[config.mk]
export PLATFORM = asap7
export DESIGN_NAME = bit_stream_addsub
export DESIGN_NICKNAME = d
export VERILOG_FILES = /design/src/rtl/bit_stream_addsub.sv
export SDC_FILE = /design/constraint.sdc
export NUM_CORES = 1
export LEC_CHECK = 0
export BUFFER_PORTS_ARGS = -buffer_cell BUFx3_ASAP7_75t_R
export CAP_MARGIN = 20
export CORE_UTILIZATION = 43
export CORNER = TC
export CTS_BUF_LIST = BUFx16f_ASAP7_75t_R
export CTS_CLUSTER_SIZE = 12
export DETAILED_ROUTE_END_ITERATION = 10
export PLACE_DENSITY = 0.68
export SYNTH_ARGS = -nofsm -noshare
export SYNTH_HDL_FRONTEND = slang
export SYNTH_SLANG_ARGS = --single-unit
[constraint.sdc]
# times in ps, capacitances in fF
create_clock -name clk -period 490 [get_ports clk]
set_input_delay 24.5 -clock clk [delete_from_list [all_inputs] [get_ports clk]]
set_output_delay 24.5 -clock clk [all_outputs]
set_load 0.5 [all_outputs]
[src/rtl/bit_stream_addsub.sv]
// Multi-channel bit-serial adder/subtractor: DIGIT_W bits per channel per clock, LSB digit first,
// framed by sof/eof, with per-channel final carry and signed overflow reported on the eof digit.
`timescale 1ns/1ps
module bit_stream_addsub #(
    parameter int DIGIT_W = 1,
    parameter int N_CH    = 1
) (
    input  logic                      clk,
    input  logic                      rst_n,
    input  logic                      in_valid,
    input  logic                      in_sof,
    input  logic                      in_eof,
    input  logic                      sub,
    input  logic [N_CH*DIGIT_W-1:0]   a,
    input  logic [N_CH*DIGIT_W-1:0]   b,
    output logic                      out_valid,
    output logic                      out_sof,
    output logic                      out_eof,
    output logic [N_CH*DIGIT_W-1:0]   y,
    output logic [N_CH-1:0]           carry_out,
    output logic [N_CH-1:0]           ovf,
    output logic                      frame_err
);
    localparam int TW = N_CH * DIGIT_W;

    typedef enum logic {IDLE = 1'b0, RUN = 1'b1} state_t;

    state_t            state_reg, state_next;
    logic              mode_reg, mode_next;
    logic [N_CH-1:0]   carry_reg, carry_next;
    logic [TW-1:0]     y_reg, y_next;
    logic              out_valid_reg, out_valid_next;
    logic              out_sof_reg, out_sof_next;
    logic              out_eof_reg, out_eof_next;
    logic [N_CH-1:0]   carry_out_reg, carry_out_next;
    logic [N_CH-1:0]   ovf_reg, ovf_next;
    logic              frame_err_reg, frame_err_next;

    logic              start;
    logic              accept;
    logic              sub_eff;
    logic [DIGIT_W:0]  sum_w [N_CH];
    logic [N_CH-1:0]   c_w;
    logic [N_CH-1:0]   v_w;

    // A sof digit always opens a frame; otherwise only digits inside a frame are processed.
    assign start   = in_valid & in_sof;
    assign accept  = in_valid & (in_sof | (state_reg == RUN));
    assign sub_eff = start ? sub : mode_reg;

    generate
        for (genvar gi = 0; gi < N_CH; gi++) begin : g_ch
            logic [DIGIT_W-1:0] a_d;
            logic [DIGIT_W-1:0] bb_d;
            logic               cin;

            assign a_d  = a[gi*DIGIT_W +: DIGIT_W];
            assign bb_d = sub_eff ? ~b[gi*DIGIT_W +: DIGIT_W] : b[gi*DIGIT_W +: DIGIT_W];
            assign cin  = start ? sub : carry_reg[gi];
            assign sum_w[gi] = {1'b0, a_d} + {1'b0, bb_d} + {{DIGIT_W{1'b0}}, cin};
            assign c_w[gi]   = sum_w[gi][DIGIT_W];
            // Carry into the MSB recovered as a^b^sum at that bit position.
            assign v_w[gi]   = c_w[gi] ^ (a_d[DIGIT_W-1] ^ bb_d[DIGIT_W-1] ^ sum_w[gi][DIGIT_W-1]);
        end
    endgenerate

    always_ff @(posedge clk or negedge rst_n) begin
        if (!rst_n) begin
            state_reg <= IDLE;
        end else begin
            state_reg <= state_next;
        end
    end

    always_comb begin
        state_next     = state_reg;
        mode_next      = mode_reg;
        carry_next     = carry_reg;
        y_next         = y_reg;
        out_valid_next = 1'b0;
        out_sof_next   = 1'b0;
        out_eof_next   = 1'b0;
        carry_out_next = '0;
        ovf_next       = '0;
        frame_err_next = 1'b0;

        if (in_valid && (state_reg == IDLE) && !in_sof) begin
            frame_err_next = 1'b1;
        end
        if (in_valid && (state_reg == RUN) && in_sof) begin
            frame_err_next = 1'b1;
        end
        if (start) begin
            mode_next = sub;
        end
        if (accept) begin
            out_valid_next = 1'b1;
            out_sof_next   = in_sof;
            out_eof_next   = in_eof;
            carry_next     = c_w;
            for (int k = 0; k < N_CH; k++) begin
                y_next[k*DIGIT_W +: DIGIT_W] = sum_w[k][DIGIT_W-1:0];
            end
            if (in_eof) begin
                carry_out_next = c_w;
                ovf_next       = v_w;
                state_next     = IDLE;
            end else begin
                state_next     = RUN;
            end
        end
    end

    always_ff @(posedge clk or negedge rst_n) begin
        if (!rst_n) begin
            mode_reg      <= 1'b0;
            carry_reg     <= '0;
            y_reg         <= '0;
            out_valid_reg <= 1'b0;
            out_sof_reg   <= 1'b0;
            out_eof_reg   <= 1'b0;
            carry_out_reg <= '0;
            ovf_reg       <= '0;
            frame_err_reg <= 1'b0;
        end else begin
            mode_reg      <= mode_next;
            carry_reg     <= carry_next;
            y_reg         <= y_next;
            out_valid_reg <= out_valid_next;
            out_sof_reg   <= out_sof_next;
            out_eof_reg   <= out_eof_next;
            carry_out_reg <= carry_out_next;
            ovf_reg       <= ovf_next;
            frame_err_reg <= frame_err_next;
        end
    end

    assign out_valid = out_valid_reg;
    assign out_sof   = out_sof_reg;
    assign out_eof   = out_eof_reg;
    assign y         = y_reg;
    assign carry_out = carry_out_reg;
    assign ovf       = ovf_reg;
    assign frame_err = frame_err_reg;

endmodule

==> results of run 1 <==
[final timing paths]
path	startpoint	to	slack (ps)	depth (start not counted)
hold reg to reg	mode_reg$_DFF_PN0_	mode_reg$_DFF_PN0_	60	1
setup reg to reg	mode_reg$_DFF_PN0_	y$_DFFE_PN0P_	248	5
min in group clk	in_eof	carry_out$_DFF_PN0_	8	2
max in group asynchronous	rst_n	carry_reg$_DFFE_PN0P_	475	2
setup / recovery	mode_reg$_DFF_PN0_	y$_DFFE_PN0P_	248	5
hold / removal	rst_n	y$_DFFE_PN0P_	1	2
[stage by stage]
step                area [µm²]  worst slack [ps]
finish                    10.2               248
global route              10.2               236
CTS                       10.2               245
detailed placement        9.21               224
global placement          9.21               228
floorplan                 7.32               260
[Yosys cell counts]
master / count
NAND2x1: 1
AND2x2: 2
AOI21x1: 3
INVx1: 11
AND2x4: 1
NOR2x1: 2
FAx1: 1
OA21x2: 2
XOR2x1: 1
AND3x4: 1
BUFx6f: 1
TIEHIx1: 1
OAI21x1: 1
AND3x1: 1
XOR2x2: 1
NAND2x2: 1
NOR2x2: 1
OR3x1: 1
DFFASRHQNx1: 10
[cell usage in the layout, fill, tap and decap left out]
cell	netlist	layout
NAND2x1	1	1
AND2x2	2	2
TIEHIx1	1	10
AND2x4	1	1
XOR2x1	1	1
OA21x2	2	2
DFFASRHQNx1	10	10
XOR2x2	1	1
AND3x1	1	1
OR3x1	1	1
AND3x4	1	1
BUFx3	0	14
BUFx16f	0	3
NOR2x2	1	1
NAND2x2	1	1
NOR2x1	2	2
AOI21x1	3	3
OAI21x1	1	1
INVx1	11	11
BUFx2	0	1
FAx1	1	1
[area by class of cell]
cell class,count,area [µm²],area share (%)
multi-input cells,20,2.46,24.0
repair buffers,15,1.30,12.7
inverters,11,0.481,4.69
tie cells,10,0.437,4.27
flip-flops and latches,10,3.79,37.0
well taps,28,0.816,7.97
clock buffers,3,0.962,9.39
[layer usage]
metal	vias to the layer above	global-route usage (%)
M1	163	-
M2	211	6.91
M3	22	8.14
M4	12	3.14
M5	0	2.36
M6	0	0
M7	-	0
[logic make-up (layout without fill, tap and decap cells)]
| group | Yosys count | in the layout | share of synthesized area [%] |
|---|---|---|---|
| flops | 10 | 10 | 54.7 |
| compound gates | 6 | 6 | 9.68 |
| xor+xnor | 2 | 2 | 4.84 |
| other cells | 1 | 10 | 0.632 |
| fa+ha+maj | 1 | 1 | 2.95 |
| buf+inv | 12 | 29 | 9.05 |
| simple gates | 11 | 11 | 18.1 |
[power groups by stage]
stage / registers (µW) / logic (µW) / clock network, µW
global route: 25.3 / 20.5 / 54.6
floorplan: 25.1 / 13.6 / 0
global placement: 25.3 / 19.1 / 0
finish: 25.1 / 19.2 / 53.3
CTS: 25.2 / 19.5 / 53.5
detailed placement: 25.3 / 19.3 / 0
==> results.cfg, run 1 <==
[floorplan]
coreArea_um2 = 14.9
io_pins = 15
die_h_um = 6.01
fp.dieW_um = 6.01
initial_utilization_pct = 46.5
die_area_um2 = 36.2
placementRows = 14

[worst_setup_path]
end_kind = flip-flop
start_kind = flip-flop
path_buf_inv = 0
critical-path-slowest-cell = FAx1
critPathRequiredTime_ps = 507
crit_family = adder cells
crit_path_max_fanout = 4
cp.arrival_ps = 259
worst-setup-path-type = flip-flop to flip-flop
cp_cell_sequence = AOI21x1 -> XOR2x1 -> FAx1 -> NAND2x1 -> OA21x2
cp_slowest_stage_delay_ps = 75

[global_route]
grt_pass1_vias = 431
overflow = 0
grt_start_max_net_pins = 11
grtUsageTotal_pct = 4.16
grt_first_pass_wirelength_um = 175

[cells_and_area]
n_antenna_cell = 0
post-route-util_pct = 68.8
finalNetCount = 80
area_delta_synth_final_pct = 48.0
nFillCells = 82
drive_gt1_share_pct = 39.1
instances_no_fill = 97

[cts]
tritoncts = built
cts_root_buffer = BUFx16f
ctsResizeCount = 0
clk_pin_slew_ps = 8
cts_setup_buffers = 0
cts_htree_levels = 1
clock-sinks = 10
holdBufCountCts = 1
clock_latency_ps = 34
cts_made_buffers = 3
cts_max_path_buffers = 2

[placed_design]
place_inst = 93
dpl.hpwl_um = 78.6
portBuffers = 14
gp_congestion = 0.489

[routing]
vias = 408
drc = 0
routed-wl-m4_um = 13
viasPerCell = 4.21
wl_per_cell_um = 1.03
detail-route-antenna-nets = 0
wl_m3_um = 49
wl_m2_um = 32
drtIter0Drc = 0
top_layer = M5
drtPass1Iterations = 1
wirelength_um = 100

[worst_hold_path]
hold_path_class = primary input to async pin

[sta]
drv_slew = 0
relSlewSlack_pct = 74.0
hold_viol = 0
setup-tns-final_ps = 0
fin_hold_ws_ps = 1.14
skew_ps = 0.921
finalCritPeriodShare_pct = 49.4
min_period_ps = 242
rsz0062_at_grt = false
setup_violations = 0
tightest_slew_ps = 83.2
max_freq_ghz = 4.13

[synth]
ys_top_cells_by_area = DFFASRHQNx1, INVx1, AOI21x1
yosysSeqAreaShare_pct = 54.7
synth_area_leader_cell = DFFASRHQNx1
yosys_register_bits = 10
netlist_instances = 43
ys_types = 19
synth_area_um2 = 6.93
yosysWarnings = 1
avgSynthCellArea_um2 = 0.161
synth_top_area_share_pct = 54.7

[power_and_ir_drop]
power.share.clock_pct = 54.6
cellLeakagePower_uw = 0.00726
powerDensity_mw_per_mm2 = 9530
power.switching_uw = 21.9
finalPower_uw = 97.6
switching_share_pct = 22.4
power_frac_comb_pct = 19.7
p_seq_share_pct = 25.7
ir_drop_uv = 2490
p_int_uw = 75.7

[run_status]
status = finished clean

[flow_run]
drv_cap = 0
No activity file was read; power rests on OpenSTA's default activity.
==> inputs of run 2 (changes only) <==
--- a/config.mk
+++ b/config.mk
@@ -12,7 +12,7 @@
 export CTS_BUF_LIST = BUFx16f_ASAP7_75t_R
 export CTS_CLUSTER_SIZE = 12
 export DETAILED_ROUTE_END_ITERATION = 10
-export PLACE_DENSITY = 0.68
+export PLACE_DENSITY = 0.71
 export SYNTH_ARGS = -nofsm -noshare
 export SYNTH_HDL_FRONTEND = slang
 export SYNTH_SLANG_ARGS = --single-unit
==> constraint.sdc (replaced) <==
# times in ps, capacitances in fF
create_clock -name clk -period 197 [get_ports clk]
set_input_delay 9.85 -clock clk [delete_from_list [all_inputs] [get_ports clk]]
set_output_delay 9.85 -clock clk [all_outputs]
set_load 0.5 [all_outputs]
==> run 2 against run 1 <==
Compared with the run above:
- the run now ends with negative setup slack unresolved
- sequential power increased by 150%
- die area unchanged
- flip-flop and latch count unchanged
- first-iteration DRC count increased by 6
- register-to-register slack got worse by 280 ps
- sequential share of layout area decreased by 2.0 points
- core utilization increased by 3.9 points
- maximum frequency increased by 4.1%
- clock power increased by 150%
- hold slack got worse by 1.0 ps
==> results.cfg, run 2 (synthesized netlist as in run 1, its figures left out) <==
[run_status]
status = finished, violations left
violations = negative setup slack

[sta]
rsz0062_at_grt = true
finalCritPeriodShare_pct = 118
fin_hold_ws_ps = 0.135
setup_violations = 4
setup_ws_ps = -35.7
skew_ps = 0.818
drv_slew = 0
min_period_ps = 233
relSlewSlack_pct = 75.7
tightest_slew_ps = 77.6
hold_viol = 0
max_freq_ghz = 4.30

[cts]
cts_setup_buffers = 0
clk_pin_slew_ps = 8
tritoncts = built
cts_root_buffer = BUFx16f
clock-sinks = 10
cts_htree_levels = 1
clock_latency_ps = 34
cts_max_path_buffers = 2
cts_made_buffers = 3

[worst_setup_path]
r2r_end = y$_DFFE_PN0P_
crit_path_max_fanout = 4
critPathRequiredTime_ps = 213
start_kind = flip-flop
r2r_cells = 5
startpoint = mode_reg$_DFF_PN0_
reg2reg_slack_ps = -36
r2r-start = mode_reg$_DFF_PN0_
end_kind = flip-flop
critPathCapture = y$_DFFE_PN0P_
cp.arrival_ps = 249
worst-setup-path-type = flip-flop to flip-flop

[routing]
viasPerCell = 4.34
vias = 451
detail-route-antenna-nets = 0
drtPass1Iterations = 2
wirelength_um = 103
drc = 0
drtIter0Drc = 6
wl_per_cell_um = 0.990

[placed_design]
post-place-ws_ps = -36.8
dpl-instance-area_um2 = 9.65
portBuffers = 14
dpl.hpwl_um = 85.2
gp_congestion = 0.473

[cells_and_area]
finalNetCount = 87
area_delta_synth_final_pct = 56.4
nFillCells = 82
layout_common_cells = BUFx3, INVx1, DFFASRHQNx1, TIEHIx1
stdcell_area_um2 = 10.8
drive_gt1_share_pct = 44.7
n_antenna_cell = 0
final_common_cell = BUFx3

[power_and_ir_drop]
ir_drop_uv = 6420
powerDensity_mw_per_mm2 = 23000
cellLeakagePower_uw = 0.00801
finalPower_uw = 249

[global_route]
grt_start_max_net_pins = 11
grtUsageTotal_pct = 4.37
grt_first_pass_wirelength_um = 186
overflow = 0
grt_pass1_vias = 472

[flow_run]
drv_cap = 0

[floorplan]
placementRows = 14
fp.dieW_um = 6.01
io_pins = 15
die_h_um = 6.01
initial_utilization_pct = 46.5
die_area_um2 = 36.2
coreArea_um2 = 14.9

[worst_hold_path]
hold_path_class = primary input to flip-flop
==> run 2: worst min-delay path by stage <==
stage | from | to | slack, ps | depth (start not counted)
floorplan | rst_n | carry_out$_DFF_PN0_ | -11 | 0
global placement | rst_n | y$_DFFE_PN0P_ | 7 | 1
detailed placement | rst_n | y$_DFFE_PN0P_ | 7 | 1
CTS | in_valid | frame_err$_DFF_PN0_ | 0.2 | 2
global route | in_valid | frame_err$_DFF_PN0_ | 0.7 | 2
finish | in_valid | frame_err$_DFF_PN0_ | 0.1 | 2
==> run 2: repair_timing <==
action | CTS | global route
hold buffers | 3 | 0
pin swaps | 1 | 0
hold endpoints to repair | 12 | 0
gates resized for setup | 0 | 0
setup endpoints to repair | 4 | 4
cloned | 0 | 0
==> run 2: cell type report <==
type	count	area (µm²)	share of cell area [%]
multi-input combinational	20	2.46	22.7
sequential	10	3.79	35.0
clock buffer	3	0.962	8.88
tie	10	0.437	4.04
timing repair buffer	22	1.88	17.4
inverter	11	0.481	4.44
tap	28	0.816	7.54
==> run 2: per-stage QoR <==
stage          std cells  TNS [ps]  utilization (%)
6_report             104     -73.2             72.7
3_3_place_gp          98     -80.0             64.8
2_1_floorplan         52     -51.3                -
5_1_grt              104      -106             72.7
4_1_cts              104     -76.0             72.7
3_5_place_dp          98     -95.5             64.8
==> run 2: report_power, final <==
part	leakage (µW)	internal (µW)	switching, µW
clock	0.00153	105	27.4
combinational	0.00477	30.0	25.2
sequential	0.00170	58.5	2.93
total	0.00801	193	55.6
==> run 2: routing by layer <==
metal	track usage (%)	wire, µm	share of wire, %
M2	7.60	31	30
M5	2.85	7	6.8
M6	0	0	0
M3	8.04	50	49
M7	0	0	0
M4	3.26	13	13
==> run 2: critical path, cell delays in order (launching register included) <==
cell         delay [ps]
DFFASRHQNx1          55
AOI21x1              16
XOR2x1               30
FAx1                 72
NAND2x1              18
OA21x2               23
==> inputs of run 3 (changes only) <==
--- a/config.mk
+++ b/config.mk
@@ -7,6 +7,7 @@
 export LEC_CHECK = 0
 export BUFFER_PORTS_ARGS = -buffer_cell BUFx3_ASAP7_75t_R
 export CAP_MARGIN = 20
+export CORE_MARGIN = 1.2
 export CORE_UTILIZATION = 43
 export CORNER = TC
 export CTS_BUF_LIST = BUFx16f_ASAP7_75t_R
==> run 3 against run 2 <==
Compared with the run above:
- the run still ends with negative setup slack unresolved
- die area increased by 14%
- clock skew down 0.20 ps
- critical path depth is the same
- worst setup slack better by 3.4 ps
- register-to-register slack improved by 3 ps
- routed wire length shrank 2.9%
- clock-buffer cell count unchanged
- first-iteration DRC count fell by 33%
- flip-flop and latch count stayed put
- critical endpoint unchanged
- sequential share of layout area shrank 0.56 points
- total power barely moved
==> results.cfg, run 3 (synthesized netlist as in run 1, its figures left out) <==
[run_status]
status = finished, violations left
violations = negative setup slack

[sta]
drv_slew = 0
setup_violations = 4
finalCritPeriodShare_pct = 116
rsz0062_at_grt = true
min_period_ps = 229
max_freq_ghz = 4.36
tightest_slew_ps = 78.4
hold_viol = 0
relSlewSlack_pct = 75.5
skew_ps = 0.622
setup_ws_ps = -32.3

[cells_and_area]
finalNetCount = 89
nFillCells = 81
drive_gt1_share_pct = 46.2
final_common_cell = BUFx3
ff_latch_area_um2 = 3.79
layout_common_cells = BUFx3, INVx1, DFFASRHQNx1, TIEHIx1
multi_input_area_um2 = 2.46
area_delta_synth_final_pct = 58.9
post-route-util_pct = 73.9
n_antenna_cell = 0

[floorplan]
coreArea_um2 = 14.9
die_h_um = 6.41
placementRows = 14
fp.dieW_um = 6.41
initial_utilization_pct = 46.5
die_area_um2 = 41.1
io_pins = 15

[cts]
clock_latency_ps = 34
cts_htree_levels = 1
clk_pin_slew_ps = 8
cts_made_buffers = 3
tritoncts = built
ctsResizeCount = 0
clock-sinks = 10
cts_root_buffer = BUFx16f
cts_max_path_buffers = 2
cts_setup_buffers = 0

[routing]
drc = 0
wl_per_cell_um = 0.943
detail-route-antenna-nets = 0
vias = 446
wirelength_um = 100
viasPerCell = 4.21
drtIter0Drc = 4
drtPass1Iterations = 2

[power_and_ir_drop]
cellLeakagePower_uw = 0.00821
ir_drop_uv = 9750
powerDensity_mw_per_mm2 = 22600
finalPower_uw = 249

[flow_run]
drv_cap = 0

[worst_hold_path]
hold_path_class = primary input to flip-flop

[placed_design]
post-place-ws_ps = -33.6
dpl.hpwl_um = 84.7
portBuffers = 14
gp_congestion = 0.468

[worst_setup_path]
worst-setup-path-type = flip-flop to flip-flop
start_kind = flip-flop
critPathRequiredTime_ps = 213
end_kind = flip-flop
cp.arrival_ps = 246
crit_path_max_fanout = 4

[global_route]
grt_pass1_vias = 457
grt_first_pass_wirelength_um = 179
overflow = 0
grt_start_max_net_pins = 11
grtUsageTotal_pct = 3.56
run 3: cell count changes in the layout (fill, tap and decap cells not counted):
cell | before | now
BUFx3 | 19 | 21
run 3: worst max-delay path, stage by stage (launching register included):
cell and delay, ps:
DFFASRHQNx1 55, AOI21x1 16, XOR2x1 30, FAx1 71, NAND2x1 16, OA21x2 23
run 3: where the power goes:
group	total, µW	switching (µW)	internal [µW]
combinational	55.8	25.0	30.7
sequential	61.5	2.99	58.6
clock	132	27.0	105
total	249	55.0	194
run 3: layer usage:
layer | global-route usage (%) | vias up | routed length (µm) | share of wire (%)
M1 | - | 181 | - | -
M2 | 6.36 | 234 | 34 | 34
M3 | 6.56 | 22 | 48 | 48
M4 | 1.92 | 9 | 6 | 6.0
M5 | 2.90 | 0 | 10 | 10
M6 | 0 | 0 | 0 | 0
M7 | 0 | - | 0 | 0
run 3: path summary, 6_finish.rpt:
| check | cells past startpoint | to | slack [ps] | from |
|---|---|---|---|---|
| max in group asynchronous | 3 | frame_err$_DFF_PN0_ | 178 | rst_n |
| max | 5 | y$_DFFE_PN0P_ | -32 | mode_reg$_DFF_PN0_ |
| min reg2reg | 1 | mode_reg$_DFF_PN0_ | 59 | mode_reg$_DFF_PN0_ |
| min | 3 | mode_reg$_DFF_PN0_ | 2 | sub |
| max reg2reg | 5 | y$_DFFE_PN0P_ | -32 | mode_reg$_DFF_PN0_ |
| min in group asynchronous | 3 | y$_DFFE_PN0P_ | 7 | rst_n |
run 3: metrics by stage:
step | setup TNS, ps | cells | area, µm² | hold WS, ps
3_5_place_dp | -88.2 | 100 | 9.83 | 7.64
5_1_grt | -106 | 106 | 11.0 | 2.76
2_1_floorplan | -51.3 | 52 | 7.32 | -11.3
4_1_cts | -73.4 | 106 | 11.0 | 2.08
3_3_place_gp | -79.2 | 100 | 9.83 | 7.40
6_report | -69.4 | 106 | 11.0 | 1.83
run 3: layout make-up:
| cell class | count | share of cell area (%) |
|---|---|---|
| timing repair buffer | 24 | 18.7 |
| inverter | 11 | 4.37 |
| sequential | 10 | 34.4 |
| multi-input combinational | 20 | 22.4 |
| tie | 10 | 3.97 |
| tap | 28 | 7.42 |
| clock buffer | 3 | 8.74 |
run 3: timing repair:
action,CTS,global route
hold buffers,3,0
setup endpoints to repair,4,4
pin swaps,1,0
hold endpoints to repair,12,0
